$ cat config.mk
export PLATFORM = asap7
export DESIGN_NAME = data_bus_ctrl
export DESIGN_NICKNAME = d
export VERILOG_FILES = /design/src/rtl/data_bus_ctrl.sv
export SDC_FILE = /design/constraint.sdc
export NUM_CORES = 1
export LEC_CHECK = 0
export BUFFER_PORTS_ARGS = -buffer_cell BUFx2_ASAP7_75t_R
export CORE_AREA = 1 1 13.7 20.2
export CORNER = BC
export DETAILED_ROUTE_END_ITERATION = 7
export DIE_AREA = 0 0 14.7 21.2
export GPL_ROUTABILITY_DRIVEN = 0
export PLACE_DENSITY = 0.57
export SYNTH_ARGS = -nofsm -noshare
export SYNTH_HDL_FRONTEND = slang
export SYNTH_SLANG_ARGS = --single-unit
$ cat constraint.sdc
# times in ps, capacitances in fF
create_clock -name clk -period 480 [get_ports clk]
set_input_delay 24 -clock clk [delete_from_list [all_inputs] [get_ports clk]]
set_output_delay 24 -clock clk [all_outputs]
set_load 0.5 [all_outputs]
$ cat src/rtl/data_bus_ctrl.sv
// data_bus_ctrl: multi-cycle load/store sequencer between the RV32I core and the data bus.
// Define BUS_TIMEOUT_EN to abort bus waits after TIMEOUT_CYCLES cycles with a fault.
module data_bus_ctrl #(
    parameter int unsigned TIMEOUT_CYCLES = 255
) (
    input  logic        clk,
    input  logic        rst,
    input  logic        mem_req,
    input  logic        mem_we,
    input  logic [2:0]  funct3,
    input  logic [31:0] addr,
    input  logic [31:0] store_data,
    output logic        stall,
    output logic        load_valid,
    output logic [31:0] load_data,
    output logic        fault,
    output logic        bus_req,
    output logic        bus_we,
    output logic [31:0] bus_addr,
    output logic [3:0]  bus_be,
    output logic [31:0] bus_wrdata,
    input  logic        bus_gnt,
    input  logic        bus_rvalid,
    input  logic [31:0] bus_rddata
);
    localparam int unsigned CNT_W = 16;

    typedef enum logic [1:0] {IDLE, REQ, WAIT, DONE} state_t;

    state_t      state_q;
    logic [1:0]  off_q;
    logic [2:0]  f3_q;
    logic        illegal_c;
    logic        tmo_c;
    logic [3:0]  be_c;
    logic [31:0] wrdata_c;
    logic [31:0] word_c;
    logic [31:0] ext_c;

    // Access legality: size/alignment and undefined funct3 codes
    always_comb begin
        illegal_c = 1'b0;
        case (funct3)
            3'b000:         illegal_c = 1'b0;
            3'b001:         illegal_c = addr[0];
            3'b010:         illegal_c = |addr[1:0];
            3'b100, 3'b101: illegal_c = mem_we;
            default:        illegal_c = 1'b1;
        endcase
    end

    // Store lane enables and replicated write data; loads drive no lanes
    always_comb begin
        be_c     = 4'b0000;
        wrdata_c = 32'h0;
        if (mem_we) begin
            case (funct3[1:0])
                2'b00: begin
                    be_c     = 4'b0001 << addr[1:0];
                    wrdata_c = {4{store_data[7:0]}};
                end
                2'b01: begin
                    be_c     = 4'b0011 << {addr[1], 1'b0};
                    wrdata_c = {2{store_data[15:0]}};
                end
                default: begin
                    be_c     = 4'b1111;
                    wrdata_c = store_data;
                end
            endcase
        end
    end

    // Load alignment and extension
    always_comb begin
        word_c = bus_rddata >> {off_q, 3'b000};
        case (f3_q)
            3'b000:  ext_c = {{24{word_c[7]}}, word_c[7:0]};
            3'b001:  ext_c = {{16{word_c[15]}}, word_c[15:0]};
            3'b100:  ext_c = {24'h0, word_c[7:0]};
            3'b101:  ext_c = {16'h0, word_c[15:0]};
            default: ext_c = word_c;
        endcase
    end

`ifdef BUS_TIMEOUT_EN
    logic [CNT_W-1:0] cnt_q;

    // Wait counter restarts on every entry to REQ or WAIT
    always_ff @(posedge clk) begin
        if (rst) begin
            cnt_q <= '0;
        end else if ((state_q == IDLE) || (state_q == REQ && bus_gnt)) begin
            cnt_q <= '0;
        end else if (state_q == REQ || state_q == WAIT) begin
            cnt_q <= cnt_q + CNT_W'(1);
        end
    end

    assign tmo_c = (cnt_q == CNT_W'(TIMEOUT_CYCLES - 1));
`else
    logic tmo_param_unused;

    assign tmo_param_unused = (TIMEOUT_CYCLES != 0);
    assign tmo_c            = 1'b0;
`endif

    assign stall = !rst && ((state_q == REQ) || (state_q == WAIT) ||
                            (state_q == IDLE && mem_req));

    always_ff @(posedge clk) begin
        if (rst) begin
            state_q    <= IDLE;
            off_q      <= 2'b00;
            f3_q       <= 3'b000;
            bus_req    <= 1'b0;
            bus_we     <= 1'b0;
            bus_addr   <= 32'h0;
            bus_be     <= 4'b0000;
            bus_wrdata <= 32'h0;
            load_valid <= 1'b0;
            load_data  <= 32'h0;
            fault      <= 1'b0;
        end else begin
            load_valid <= 1'b0;
            fault      <= 1'b0;
            case (state_q)
                IDLE: begin
                    if (mem_req) begin
                        if (illegal_c) begin
                            fault   <= 1'b1;
                            state_q <= DONE;
                        end else begin
                            bus_req    <= 1'b1;
                            bus_we     <= mem_we;
                            bus_addr   <= {addr[31:2], 2'b00};
                            bus_be     <= be_c;
                            bus_wrdata <= wrdata_c;
                            off_q      <= addr[1:0];
                            f3_q       <= funct3;
                            state_q    <= REQ;
                        end
                    end
                end
                REQ: begin
                    if (bus_gnt) begin
                        bus_req <= 1'b0;
                        state_q <= bus_we ? DONE : WAIT;
                    end else if (tmo_c) begin
                        bus_req <= 1'b0;
                        fault   <= 1'b1;
                        state_q <= DONE;
                    end
                end
                WAIT: begin
                    if (bus_rvalid) begin
                        load_data  <= ext_c;
                        load_valid <= 1'b1;
                        state_q    <= DONE;
                    end else if (tmo_c) begin
                        fault   <= 1'b1;
                        state_q <= DONE;
                    end
                end
                DONE:    state_q <= IDLE;
                default: state_q <= IDLE;
            endcase
        end
    end
endmodule

==> results by group <==
Outcome
  • Status: finished, final reports clean

Cells and area
  • Layout Area Growth over Synthesis: 32.3%
  • Most frequent cells in the layout: 300 x BUFx2, 135 x INVx1, 109 x DFFHQNx1
  • NumNets Final: 1,016
  • Layout cell share with drive strength beyond 1: 0.510
  • Finished Layout Cells: 1,056
  • Area of the multi-input gates: 36.1 sq um
  • FF/Latch Area: approximately 32 sq um
  • Antenna diode instance count: 0
  • Finished Cell Area: 103 sq um
  • Fill count: 1,308
  • Most common cell after layout, fill and taps aside: BUFx2

Worst setup path
  • Worst stage delay on the critical path: 66 ps
  • Worst path cell trace: NAND2x1 > OR5x2 > BUFx6f > NAND2x1 > OA211x2
  • Worst R2R Start: state_q[0]$_SDFFE_PP0P_
  • Worst Path Arrival: around 340 ps
  • CP required: around 520 ps
  • Critical-path top delay cell: OR5x2
  • Worst setup EP type: register
  • R2r setup slk: 183 ps
  • Crit Reg-Reg Endpoint: bus_addr[25]$_SDFFE_PP0P_
  • WS Path Type: register to register
  • Worst reg-to-reg path cell count: 5
  • Crit path max fanout: 82
  • Worst path buffer plus inverter count: 1
  • Critical path's top delay family: simple AND/OR/NAND/NOR gates
  • Crit-path most repeated cell: NAND2x1
  • Stages on worst setup path: 5
  • Setup crit start kind: register

Power and ir drop
  • PD cells: 8450 nW/um^2
  • Clk pwr share: 0.331
  • Share of power burned in registers: 0.439
  • Design Power: 873 uW
  • Combinational share of power: 0.230
  • NetSw: approximately 230 uW
  • Switch share: 0.264
  • Int Power: 642 uW
  • Maximum VDD drop: about 2.8 mV
  • Leakage power: 0.0628 uW

STA
  • Worst clock skew: 3.44 ps
  • Final Worst Setup Slack: 183 ps
  • Worst rel slew slack: 0.221
  • Final hold violations: 0
  • Unrepaired setup endpoints after global routing: false
  • Period minus WS final: between 200 and 300 ps
  • Period Utilization, post-route: 0.620
  • Slew Viols, Final: 0
  • FMAX: approximately 3400 MHz
  • Final Setup Violations: 0
  • Setup TNS: 0 ps
  • Slew @ Worst Pin: 249 ps

Floorplan
  • Die width: 14.7 um
  • Placeable Area: 239 sq um
  • Die Ht: 21.2 um
  • Die footprint: ~310 sq um
  • FP Rows: 70
  • Initial core utilization: 0.327
  • Ports: between 200 and 250

Detailed routing
  • Wirelength per Cell: 2.04 um
  • Drt total wl: 2160 um
  • Wire length on M4: 193 um
  • Vias: between 6,000 and 7,000
  • Pre-Repair DR Iteration Count: 4
  • WL M2: 774 um
  • # DRC: 0
  • Initial detailed-routing violation count: just under 200
  • Vias per cell: 6.41
  • Post-route ant nets: 0
  • M3 wire len: 1090 um

Clock network
  • Clock latency on the worst-skew pair: 52 ps
  • CTS H-Tree Depth: 3
  • Clock-pin slew on the worst setup and hold paths: 26 ps
  • CTS tree: done
  • Post-CTS sizing: 0
  • Root Buffer: BUFx4
  • Clock Tree Buf Depth: 2
  • Sink Count: approximately 110
  • Total CTS buffers: 9

Synthesis
  • Syn Area/Cell: 0.121 sq um
  • Ys flop type: DFFHQNx1
  • Yosys warning count: 1
  • Post-synthesis cell type count: 29
  • Synth Instances: 646
  • Synth Cell Area: 78.0 sq um
  • Seq/Total Area, Yosys: 0.408
  • Yosys reg bits: between 100 and 150
  • Share of synthesized flip-flops with an asynchronous set or reset: 0

Global route
  • Pin count of the biggest net entering global routing: 100
  • All-Layer GR Usage: 0.0836
  • Vias in the first global route: between 6,000 and 7,000
  • Grt ovf: 0
  • First-pass GRT wire length: about 3300 um

Placed design
  • Pre-CTS setup slack: ~190 ps
  • IO Port Bufs: 207
  • DP Wirelength: between 1500 and 2000 um
  • Placement Cell Area: 93.5 sq um
  • Dpl cells: 947

Hold path
  • Worst min path class: primary input to register
  • Hold Crit Endpoint: load_data[29]$_SDFFE_PP0P_
  • Worst hold start: bus_rddata[29]
  • Hold Path Depth: 3

Job
  • Max cap viols: 0
worst max-delay path by stage:
stage	slack (ps)	end	startpoint
2_1_floorplan	280	load_data[16]$_SDFFE_PP0P_	off_q[0]$_SDFFE_PP0P_
3_3_place_gp	189	bus_wrdata[18]$_SDFFE_PP0P_	funct3[0]
3_5_place_dp	190	bus_be[3]$_SDFFE_PP0P_	funct3[0]
4_1_cts	230	load_data[29]$_SDFFE_PP0P_	state_q[1]$_SDFFE_PP0P_
5_1_grt	195	bus_addr[25]$_SDFFE_PP0P_	state_q[0]$_SDFFE_PP0P_
6_report	183	bus_addr[25]$_SDFFE_PP0P_	state_q[0]$_SDFFE_PP0P_
cell families (layout without fill, tap and decap cells):
logic type	Yosys count	in the layout	share of synthesized area
flops	109	109	0.408
other cells	1	2	0.000561
compound gates	240	240	0.337
simple gates	109	109	0.126
buf+inv	187	456	0.129
layout make-up:
class / instances / share of cell area
multi-input combinational: 349 / 0.350
sequential: 109 / 0.308
timing repair buffer: 303 / 0.215
inverter: 137 / 0.0583
tap: 140 / 0.0396
clock buffer: 14 / 0.0261
clock inverter: 2 / 0.00226
tie: 2 / 0.000848
metrics by stage:
step | hold WS [ps] | utilization
floorplan | 18.7 | -
global placement | 35.3 | 0.392
detailed placement | 35.5 | 0.392
CTS | 0.0300 | 0.431
global route | 0.0374 | 0.432
finish | 3.42 | 0.432
layer usage:
metal,part of all wire,vias up,GRT usage
M7,0,-,0
M6,0,0,0
M5,0.046,0,0.0336
M4,0.090,110,0.0290
M3,0.50,424,0.177
M2,0.36,3534,0.166
M1,-,2699,-
power by group through the flow:
stage	clock network, uW	registers (uW)	logic [uW]
final	289	383	201
after floorplan	0	395	130
after CTS	293	383	200
after detailed placement	0	397	182
after global placement	0	397	182
after global routing	302	384	211
cell usage after synthesis (2+ instances only):
cell type / instances / area [sq um]
AO221x1: 9 / 1.31
INVx1: 136 / 5.95
AOI211x1: 2 / 0.350
OA21x2: 46 / 4.69
NAND2x1: 53 / 4.64
OA211x2: 68 / 7.93
AO21x1: 61 / 5.34
AND3x1: 6 / 0.525
BUFx6f: 2 / 0.292
NOR2x1: 10 / 0.875
BUFx3: 5 / 0.437
OAI21x1: 7 / 0.816
AND2x2: 28 / 2.45
DFFHQNx1: 109 / 31.8
OR2x2: 2 / 0.175
AO22x1: 8 / 1.05
AO32x1: 27 / 3.15
OAI22x1: 9 / 1.31
OR3x1: 5 / 0.437
BUFx2: 42 / 3.06
AOI21x1: 3 / 0.350
timing repair:
item,CTS,global route
endpoints found under the hold margin,67,4
hold buffers,89,4
setup buffers,0,0
worst reg2reg max path: stages, from the launching register on:
cell and delay (ps):
DFFHQNx1 55, NAND2x1 12, OR5x2 67, BUFx6f 33, NAND2x1 98, OA211x2 24
flip-flops by register name, indices dropped and copies added (netlist names):
register	flops
state_q	2
fault	1
bus_addr	30
load_data	32
bus_be	4
bus_req	1
off_q	2
f3_q	3
bus_wrdata	32
bus_we	1
load_valid	1
No activity file was read; power rests on OpenSTA's default activity.
